`config.mk`:
```
export PLATFORM = asap7
export DESIGN_NAME = fetch_sequencer
export DESIGN_NICKNAME = d
export VERILOG_FILES = /design/src/rtl/fetch_sequencer.sv
export SDC_FILE = /design/constraint.sdc
export NUM_CORES = 1
export LEC_CHECK = 0
export BUFFER_PORTS_ARGS = -buffer_cell BUFx2_ASAP7_75t_R
export CAP_MARGIN = 25
export CORE_MARGIN = 2.5
export CORE_UTILIZATION = 40
export CORNER = BC
export CTS_BUF_LIST = BUFx8_ASAP7_75t_R
export DETAILED_ROUTE_END_ITERATION = 12
export SYNTH_ARGS = -nofsm -noshare
export SYNTH_HDL_FRONTEND = slang
export SYNTH_SLANG_ARGS = --single-unit
```
`constraint.sdc`:
```
# times in ps, capacitances in fF
create_clock -name Clk -period 285 [get_ports Clk]
set_clock_uncertainty 5 [all_clocks]
set_input_delay 0 -clock Clk [delete_from_list [all_inputs] [get_ports Clk]]
set_output_delay 0 -clock Clk [all_outputs]
set_load 2 [all_outputs]
```
`src/rtl/fetch_sequencer.sv`:
```
// fetch_sequencer: program-counter and run-control stage feeding instruction memory.
// Ports:
//   Clk, Reset          rising-edge clock, asynchronous active-high reset
//   Start               run request; high arms, falling edge launches
//   Halt                decoded halt at the current PC (RUN only)
//   BranchAbs           unconditional absolute jump to Target (RUN only)
//   BranchRel, Zero     relative branch by signed Target, taken when Zero (RUN only)
//   Target              absolute target (zero-extended) or signed relative offset
//   PC                  current instruction address
//   Running             high while in RUN
//   Ack                 registered done flag, high in DONE
//   Cycles              saturating count of RUN edges in the current/last program
module fetch_sequencer #(
  parameter int PC_W  = 10,
  parameter int OFF_W = 8,
  parameter int CNT_W = 16
) (
  input  logic             Clk,
  input  logic             Reset,
  input  logic             Start,
  input  logic             Halt,
  input  logic             BranchAbs,
  input  logic             BranchRel,
  input  logic             Zero,
  input  logic [OFF_W-1:0] Target,
  output logic [PC_W-1:0]  PC,
  output logic             Running,
  output logic             Ack,
  output logic [CNT_W-1:0] Cycles
);
  typedef enum logic [1:0] {IDLE, ARMED, RUN, DONE} state_t;
  localparam int W = PC_W > OFF_W ? PC_W : OFF_W;
  state_t state, next;
  logic [W-1:0] tgt_z;
  logic signed [W-1:0] tgt_s;
  logic [PC_W-1:0] pc_next;
  // Widen first so both zero/sign extension and truncation work for any PC_W/OFF_W
  assign tgt_z = W'(Target);
  assign tgt_s = W'(signed'(Target));
  assign pc_next = BranchAbs ? tgt_z[PC_W-1:0] :
                   (BranchRel && Zero) ? PC + tgt_s[PC_W-1:0] : PC + PC_W'(1);
  always_ff @(posedge Clk or posedge Reset)
    if (Reset) state <= IDLE;
    else state <= next;
  always_comb
    case (state)
      IDLE:    next = Start ? ARMED : IDLE;
      ARMED:   next = Start ? ARMED : RUN;
      RUN:     next = Start ? ARMED : Halt ? DONE : RUN;
      default: next = Start ? ARMED : DONE;
    endcase
  always_comb Running = state == RUN;
  // Entering or sitting in ARMED zeroes PC and Cycles, so RUN always starts clean at 0
  always_ff @(posedge Clk or posedge Reset)
    if (Reset) begin
      PC     <= '0;
      Cycles <= '0;
      Ack    <= 1'b0;
    end else begin
      Ack <= next == DONE;
      if (next == ARMED || state == ARMED) begin
        PC     <= '0;
        Cycles <= '0;
      end else if (state == RUN) begin
        Cycles <= &Cycles ? Cycles : Cycles + CNT_W'(1);
        if (!Halt) PC <= pc_next;
      end
    end
endmodule
```
==> impl_metrics.py, run 1 <==
metrics = {
    "floorplanning": {
        "dieHeight_microns": 14.1,
        "core_area_sq_um": 80.8,
        "io_pins": 43,
        "rows": 33,
        "die_w_microns": 14.1,
        "start_util_pct": 41.1,
        "dieArea_sq_um": 199,
    },
    "grt": {
        "grt_pass1_vias": 2417,
        "grt_pass1_wl_microns": 1180,
        "grt_use_total_pct": 4.52,
        "grt_start_max_net_pins": 30,
        "overflow": 0,
    },
    "worst_hold_path": {
        "hold_path.class": "in -> reg",
    },
    "status": {
        "status": "finished, final reports clean",
    },
    "drt": {
        "num_vias": 2612,
        "firstDrtPassIters": 4,
        "m2Wirelength_microns": 288,
        "detail-route-antenna-nets": 0,
        "wl_m3_microns": 348,
        "drt_iter0_markers": 37,
        "wire_per_inst_microns": 1.79,
        "drc": 0,
        "avgViaCountPerCell": 6.29,
        "wl_m4_microns": 73,
        "totalWireLength_microns": 741,
    },
    "logic_synthesis": {
        "ys_seq_elements": 29,
        "synthTopCellsByCount": "45 x INVx1, 29 x DFFASRHQNx1, 18 x OA21x2",
        "synthDistinctLibCells": 35,
        "syn_area_sq_um": 33.3,
        "netlist_instances": 263,
        "yosys.area.top_type_share_pct": 33.1,
        "synthArstFlopShare_pct": 100,
        "ys_dominant_reg_cell": "DFFASRHQNx1",
        "ys_warn_count": 1,
        "synth_top_area_cell": "DFFASRHQNx1",
        "yosysMostFrequentCell": "INVx1",
        "netlist_top_cells_area": "DFFASRHQNx1 33%, INVx1 5.9%, XNOR2x2 5.8%",
        "syn_avg_cell_area_sq_um": 0.126,
        "ys_seq_area_share_pct": 33.1,
    },
    "run": {
        "maxCapViolCount": 0,
    },
    "layout": {
        "area_growth_pct": 23.9,
        "fin_nets": 364,
        "n_antenna_cell": 0,
        "seqCellArea_sq_um": 11.0,
        "multi_input_area_sq_um": 19.5,
        "drive_gt1_share_pct": 36.7,
        "num-fill-cells": 475,
    },
    "clock_network": {
        "cts_buffer_depth": 2,
        "clock-sinks": 29,
        "htree_levels": 2,
        "numCtsBuffers": 5,
        "cts-root-buf": "BUFx8",
        "clock_latency_ps": 35,
        "worst_setup_hold_path_clk_slew_ps": 11,
        "cts.repair.resized": 0,
        "cts_tree": "done",
    },
    "critical_path": {
        "r2r_start": "PC[0]$_DFFE_PP0P_",
        "rrSetupSlack_ps": 27,
        "worstSetupPathType": "reg -> reg",
        "cp-end-kind": "register",
        "timing.rr.end": "PC[8]$_DFFE_PP0P_",
        "r2r_cells": 9,
        "path_max_fanout": 5,
        "cp.arrival_ps": 273,
        "crit_path_start_kind": "register",
        "endpoint": "PC[8]$_DFFE_PP0P_",
        "required_ps": 300,
        "startpoint": "PC[0]$_DFFE_PP0P_",
    },
    "power": {
        "p_leak_uw": 0.0225,
        "p_total_uw": 329,
        "ir_drop_mv": 3.61,
        "powerDensity_nw_per_um2": 7980,
    },
    "timing": {
        "setup_viol": 0,
        "clock.fmax_ghz": 3.88,
        "finalCriticalPeriod_ps": 258,
        "slew_headroom_pct": 41.0,
        "finalHoldViolations": 0,
        "finalCritPeriodShare_pct": 90.5,
        "rsz0062_at_grt": "false",
        "slew_viol_final": 0,
        "tns_ps": 0,
        "worst_pin_slew_ps": 189,
    },
    "placed_design": {
        "globalplace.congestion": 0.553,
        "port_buffers": 42,
        "place_hpwl_microns": 579,
    },
}
-- sequential cells by signal, indices dropped and copies added, names as in the netlist --
| name | count |
|---|---|
| Ack | 1 |
| state | 2 |
| PC | 10 |
| Cycles | 16 |
-- power breakdown --
| part | internal [uW] | leakage [uW] | switching (uW) |
|---|---|---|---|
| registers | 93.5 | 0.00294 | 4.45 |
| clock network | 97.4 | 0.000978 | 60.0 |
| logic | 31.6 | 0.0186 | 41.9 |
-- cell type report --
class	count	share of cell area, %
Multi-Input combinational cell	178	47.2
Sequential cell	29	26.7
Timing Repair Buffer	59	10.6
Inverter	46	4.92
Tap cell	66	4.67
Tie cell	29	3.08
Clock buffer	6	2.55
Clock inverter	2	0.283
-- through the flow --
stage / setup slack (ps) / utilization [%] / cell area [sq um] / hold WS (ps) / instances
2_1_floorplan: 32.9 / - / 34.5 / -0.418 / 291
3_3_place_gp: 32.6 / 48.5 / 39.2 / 16.8 / 395
3_5_place_dp: 30.5 / 48.5 / 39.2 / 16.7 / 395
4_1_cts: 27.6 / 51.0 / 41.2 / 0.0364 / 415
5_1_grt: 20.0 / 51.0 / 41.2 / 1.64 / 415
6_report: 27.0 / 51.0 / 41.2 / 0.321 / 415
-- logic make-up after synthesis --
family	after synthesis	synth area share, %
and+or+nand+nor	92	26.1
adders and majority gates	1	0.614
other	1	0.132
xor gates and xnor gates	13	6.31
buffers and inverters	55	8.29
DFF	29	33.1
AOI/OAI and AO/OA	72	25.5
-- worst max-delay path: stages, from the launching register on --
cell,delay [ps]
DFFASRHQNx1,45
AO21x1,23
INVx1,11
FAx1,23
OR3x1,25
OA211x2,32
AO211x2,23
AND2x2,17
OR4x1,28
AOI22x1,11
-- worst min path at each step --
stage,start,to,slack (ps),depth (start not counted)
2_1_floorplan,Start,state[0]$_DFF_PP0_,-0.4,1
3_3_place_gp,Start,state[0]$_DFF_PP0_,17,2
3_5_place_dp,Start,state[0]$_DFF_PP0_,17,2
4_1_cts,Target[1],PC[1]$_DFFE_PP0P_,0.04,4
5_1_grt,Target[1],PC[1]$_DFFE_PP0P_,2,4
6_report,Target[1],PC[1]$_DFFE_PP0P_,0.3,4
-- metal layers --
layer  up-vias  share of wire [%]  global-route usage (%)
M1        1037                  -                       -
M7           -                  0                       0
M6           0                  0                       0
M3         135                 47                    9.04
M5           0                4.2                    1.39
M4          29                9.9                    1.83
M2        1411                 39                    9.70
-- layout by cell type, fill, tap and decap left out, types with 4 or more instances in the layout --
cell	n
AO32x1	4
OR2x2	10
NAND2x1	12
AND3x1	13
OAI21x1	10
OR3x1	16
OR4x1	4
AO21x1	15
AND2x2	9
OA211x2	6
BUFx2	54
INVx1	46
OA21x2	18
BUFx3	5
BUFx8	6
TIEHIx1	29
DFFASRHQNx1	29
AOI22x1	4
AO22x1	6
XNOR2x2	12
NOR2x1	15
-- what timing repair did --
action,CTS,global route
setup buffers,0,0
hold buffers,12,0
endpoints found under the hold margin,12,0
endpoints found under the setup margin,0,0
(Power assumes the default switching activity.)
==> inputs of run 2 (changes only) <==
--- a/config.mk
+++ b/config.mk
@@ -12,6 +12,7 @@
 export CORNER = BC
 export CTS_BUF_LIST = BUFx8_ASAP7_75t_R
 export DETAILED_ROUTE_END_ITERATION = 12
+export GPL_TIMING_DRIVEN = 0
 export SYNTH_ARGS = -nofsm -noshare
 export SYNTH_HDL_FRONTEND = slang
 export SYNTH_SLANG_ARGS = --single-unit
==> impl_metrics.py, run 2 (synthesis results as in run 1) <==
metrics = {
    "floorplanning": {
        "rows": 33,
        "core_area_sq_um": 80.8,
        "dieHeight_microns": 14.1,
        "start_util_pct": 41.1,
        "dieArea_sq_um": 199,
        "die_w_microns": 14.1,
        "io_pins": 43,
    },
    "critical_path": {
        "r2r_cells": 7,
        "rrSetupSlack_ps": 20,
        "cp-end-kind": "register",
        "worstSetupPathType": "reg -> reg",
        "required_ps": 302,
        "crit_path_start_kind": "register",
        "timing.rr.end": "Cycles[12]$_DFFE_PP0P_",
        "startpoint": "Cycles[1]$_DFFE_PP0P_",
        "r2r_start": "Cycles[1]$_DFFE_PP0P_",
        "path_max_fanout": 5,
        "cp.arrival_ps": 281,
        "endpoint": "Cycles[12]$_DFFE_PP0P_",
    },
    "worst_hold_path": {
        "hold_path.class": "in -> reg",
    },
    "timing": {
        "rsz0062_at_grt": "false",
        "clock.fmax_ghz": 3.78,
        "setup_viol": 0,
        "finalCriticalPeriod_ps": 265,
        "finalCritPeriodShare_pct": 92.9,
        "setup_ws_ps": 20.3,
        "worst_pin_slew_ps": 186,
        "slew_headroom_pct": 41.9,
        "finalHoldViolations": 0,
        "slew_viol_final": 0,
        "tns_ps": 0,
    },
    "grt": {
        "grt_pass1_vias": 2388,
        "overflow": 0,
        "gr-usage-m3_pct": 8.86,
        "top_usage_layer": "M2",
        "grt_use_total_pct": 4.60,
        "m2_usage_pct": 10.2,
        "gr-usage-m4_pct": 1.69,
        "grt_start_max_net_pins": 30,
        "grt_pass1_wl_microns": 1180,
    },
    "clock_network": {
        "clock-sinks": 29,
        "cts_tree": "done",
        "cts.repair.resized": 0,
        "worst_setup_hold_path_clk_slew_ps": 10,
        "cts_buffer_depth": 2,
        "cts-root-buf": "BUFx8",
        "htree_levels": 2,
        "numCtsBuffers": 5,
        "clock_latency_ps": 35,
    },
    "drt": {
        "totalWireLength_microns": 748,
        "avgViaCountPerCell": 6.20,
        "wire_per_inst_microns": 1.79,
        "num_vias": 2586,
        "drc": 0,
        "firstDrtPassIters": 3,
        "drt_iter0_markers": 37,
        "detail-route-antenna-nets": 0,
    },
    "placed_design": {
        "port_buffers": 40,
        "dp_slack_ps": 14.8,
        "place_hpwl_microns": 569,
        "globalplace.congestion": 0.540,
    },
    "layout": {
        "final_common_cell": "BUFx2",
        "largest_reg_flops": 16,
        "top_register": "Cycles",
        "layout_common_cells": "61 x BUFx2, 46 x INVx1, 29 x DFFASRHQNx1, 29 x TIEHIx1, 18 x OA21x2",
        "fin_nets": 367,
        "area_growth_pct": 24.4,
        "num-fill-cells": 484,
        "n_antenna_cell": 0,
        "top_regs": "Cycles: 16 flops, PC: 10 flops, state: 2 flops",
        "drive_gt1_share_pct": 37.0,
    },
    "run": {
        "maxCapViolCount": 0,
    },
    "power": {
        "ir_drop_mv": 2.87,
        "p_leak_uw": 0.0227,
        "powerDensity_nw_per_um2": 7810,
    },
    "status": {
        "status": "finished, final reports clean",
    },
}
## run 2: final cells by class
type	count	area, sq um	area share (%)
Buffer	9	0.729	1.76
Clock buffer	6	1.05	2.54
Clock inverter	1	0.0437	0.106
Inverter	46	2.03	4.90
Multi-Input combinational cell	178	19.5	47.1
Sequential cell	29	11.0	26.6
Tap cell	66	1.92	4.65
Tie cell	29	1.27	3.07
Timing Repair Buffer	53	3.86	9.34
## run 2: worst min-delay path by stage
| stage | start | endpoint | cells after the start | slack, ps |
|---|---|---|---|---|
| after floorplan | Start | state[0]$_DFF_PP0_ | 1 | -0.4 |
| after global placement | Start | state[0]$_DFF_PP0_ | 2 | 17 |
| after detailed placement | Start | state[0]$_DFF_PP0_ | 2 | 17 |
| after CTS | Target[5] | PC[5]$_DFFE_PP0P_ | 4 | 2 |
| after global routing | Target[6] | PC[6]$_DFFE_PP0P_ | 4 | 2 |
| final | Target[5] | PC[5]$_DFFE_PP0P_ | 4 | 2 |
## run 2: repair_timing
item | in CTS | in global routing
endpoints found under the hold margin | 12 | 0
setup buffers | 0 | 0
hold buffers | 13 | 0
## run 2: layer usage
layer  vias up  wire (microns)
M4          27              61
M1        1043               -
M3         128             348
M7           -               0
M6           0               0
M5           0              36
M2        1388             301
## run 2: critical path: stages, from the launching register on
cell and delay [ps]:
DFFASRHQNx1 56, OR3x1 34, OR4x1 38, OR3x1 30, OR2x2 24, OR5x1 37
XNOR2x1 11, AND2x4 15
## run 2: where the power goes
group / total (uW) / switching, uW / internal [uW]
clock: 151 / 55.0 / 95.6
combinational: 75.0 / 42.5 / 32.5
sequential: 97.5 / 3.95 / 93.6
## run 2: through the flow
stage	hold WS, ps	utilization (%)	instances	power [uW]	instance area (sq um)
after floorplan	-0.418	-	291	154	34.5
after global placement	16.8	48.6	397	170	39.3
after detailed placement	16.7	48.6	397	171	39.3
after CTS	1.61	51.2	417	327	41.4
after global routing	2.45	51.2	417	335	41.4
final	1.96	51.2	417	323	41.4
==> inputs of run 3 (changes only) <==
==> constraint.sdc (replaced) <==
# times in ps, capacitances in fF
create_clock -name Clk -period 226 [get_ports Clk]
set_clock_uncertainty 5 [all_clocks]
set_input_delay 0 -clock Clk [delete_from_list [all_inputs] [get_ports Clk]]
set_output_delay 0 -clock Clk [all_outputs]
set_load 2 [all_outputs]
==> impl_metrics.py, run 3 (synthesis results as in run 1) <==
metrics = {
    "critical_path": {
        "cp-end-kind": "register",
        "cp.arrival_ps": 267,
        "worstSetupPathDepth": 9,
        "crit_chain": "AO21x1 > INVx2 > FAx1 > OR3x1 > OA211x2 > AO211x2 > AND2x2 > OR4x1 > AOI22x1",
        "worst-path-buf-inv": 1,
        "critPathTopFamily": "compound AO/OA/AOI/OAI gates",
        "critical-path-max-stage-delay_ps": 43,
        "r2r_start": "PC[0]$_DFFE_PP0P_",
        "path_max_fanout": 5,
        "rrSetupSlack_ps": -24,
        "r2r_cells": 9,
        "crit_path_start_kind": "register",
        "worstSetupPathType": "reg -> reg",
        "timing.rr.end": "PC[8]$_DFFE_PP0P_",
        "slowest_stage": "DFFASRHQNx1",
        "required_ps": 242,
    },
    "worst_hold_path": {
        "whs_endpoint": "PC[6]$_DFFE_PP0P_",
        "hp-start": "Target[6]",
        "hold_path_depth": 4,
        "hold_path.class": "in -> reg",
    },
    "drt": {
        "firstDrtPassIters": 3,
        "wire_per_inst_microns": 1.76,
        "drt_iter0_markers": 47,
        "detail-route-antenna-nets": 0,
        "totalWireLength_microns": 774,
        "num_vias": 2759,
        "drc": 0,
        "avgViaCountPerCell": 6.27,
    },
    "layout": {
        "post-route-util_pct": 54.4,
        "area_growth_pct": 32.2,
        "layout_common_cells": "59 x BUFx2, 43 x INVx1, 29 x DFFASRHQNx1, 29 x TIEHIx1, 23 x BUFx3",
        "n_antenna_cell": 0,
        "top_regs": "Cycles: 16 flops, PC: 10 flops, state: 2 flops",
        "drive_gt1_share_pct": 42.2,
        "final_common_cell": "BUFx2",
        "largest_reg_flops": 16,
        "num-fill-cells": 483,
        "top_register": "Cycles",
        "fin_nets": 389,
    },
    "power": {
        "ir_drop_mv": 3.34,
        "powerDensity_nw_per_um2": 9720,
        "p_leak_uw": 0.0267,
    },
    "grt": {
        "grt_pass1_vias": 2541,
        "overflow": 0,
        "grt_start_max_net_pins": 30,
        "grt_use_total_pct": 4.80,
        "grt_pass1_wl_microns": 1250,
    },
    "timing": {
        "rsz0062_at_grt": "true",
        "setup_viol": 4,
        "clock.fmax_ghz": 3.99,
        "finalHoldViolations": 0,
        "setup_ws_ps": -24.4,
        "worst_pin_slew_ps": 182,
        "finalCriticalPeriod_ps": 250,
        "slew_viol_final": 0,
        "slew_headroom_pct": 43.1,
        "finalCritPeriodShare_pct": 111,
    },
    "run": {
        "maxCapViolCount": 0,
    },
    "floorplanning": {
        "core_area_sq_um": 80.8,
        "dieArea_sq_um": 199,
        "start_util_pct": 41.1,
        "die_w_microns": 14.1,
        "io_pins": 43,
        "dieHeight_microns": 14.1,
        "rows": 33,
    },
    "clock_network": {
        "cts-root-buf": "BUFx8",
        "htree_levels": 2,
        "cts_buffer_depth": 2,
        "numCtsBuffers": 5,
        "worst_setup_hold_path_clk_slew_ps": 11,
        "clock-sinks": 29,
        "cts_tree": "done",
        "clock_latency_ps": 36,
    },
    "status": {
        "violations": "negative setup slack",
        "status": "finished with violations",
    },
    "placed_design": {
        "place_hpwl_microns": 578,
        "dp_slack_ps": -36.4,
        "port_buffers": 40,
        "globalplace.congestion": 0.533,
    },
}
==> run 3: cell types whose count changed in the layout (fill, tap and decap cells not counted), sizes merged <==
| cell | change |
|---|---|
| BUF | +22 |
| INV | +1 |
==> run 3: worst max-delay path by stage <==
stage	start	to
finish	PC[0]$_DFFE_PP0P_	PC[8]$_DFFE_PP0P_
global route	PC[0]$_DFFE_PP0P_	PC[8]$_DFFE_PP0P_
CTS	PC[0]$_DFFE_PP0P_	PC[8]$_DFFE_PP0P_
floorplan	Cycles[1]$_DFFE_PP0P_	Cycles[12]$_DFFE_PP0P_
global placement	BranchRel	PC[8]$_DFFE_PP0P_
detailed placement	BranchRel	PC[8]$_DFFE_PP0P_
==> run 3: worst reg2reg max path, stage delays in order, from the launching register on <==
cell	delay (ps)
DFFASRHQNx1	43
AO21x1	23
INVx2	9
FAx1	22
OR3x1	25
OA211x2	31
AO211x2	23
AND2x2	18
OR4x1	27
AOI22x1	12
==> run 3: cell type report <==
class	count	area, sq um	area share (%)
Multi-Input combinational cell	178	19.9	45.3
Sequential cell	29	11.0	25.0
Timing Repair Buffer	76	5.93	13.5
Inverter	46	2.07	4.71
Tap cell	66	1.92	4.38
Tie cell	29	1.27	2.88
Clock buffer	6	1.05	2.39
Buffer	8	0.671	1.53
Clock inverter	2	0.160	0.365
==> run 3: timing repair <==
item,CTS,global route
resized for setup,7,2
pin swaps,11,9
endpoints found under the hold margin,16,0
hold buffers,13,0
setup buffers,17,6
setup endpoints to repair,11,7
==> run 3: stage by stage <==
stage / setup TNS, ps / instances / total power [uW] / instance area [sq um] / hold WS [ps]
after floorplan: -87.1 / 291 / 195 / 34.6 / -0.418
after CTS: -71.8 / 435 / 430 / 43.6 / 0.925
final: -69.1 / 440 / 427 / 44.0 / 1.57
after global placement: -179 / 397 / 215 / 39.4 / 15.8
after global routing: -93.4 / 440 / 443 / 44.0 / 1.17
after detailed placement: -186 / 397 / 216 / 39.4 / 16.1
==> run 3: layer usage <==
layer | global-route usage (%) | wire (microns) | up-vias
M7 | 0 | 0 | -
M6 | 0 | 0 | 0
M5 | 1.59 | 32 | 0
M4 | 2.23 | 80 | 26
M3 | 9.04 | 357 | 122
M2 | 10.6 | 304 | 1525
M1 | - | - | 1086
==> run 3: report_power, final <==
part           internal, uW  total [uW]  switching (uW)
registers               118         123            4.75
logic                  45.3         101            55.6
clock network           124         204            79.4
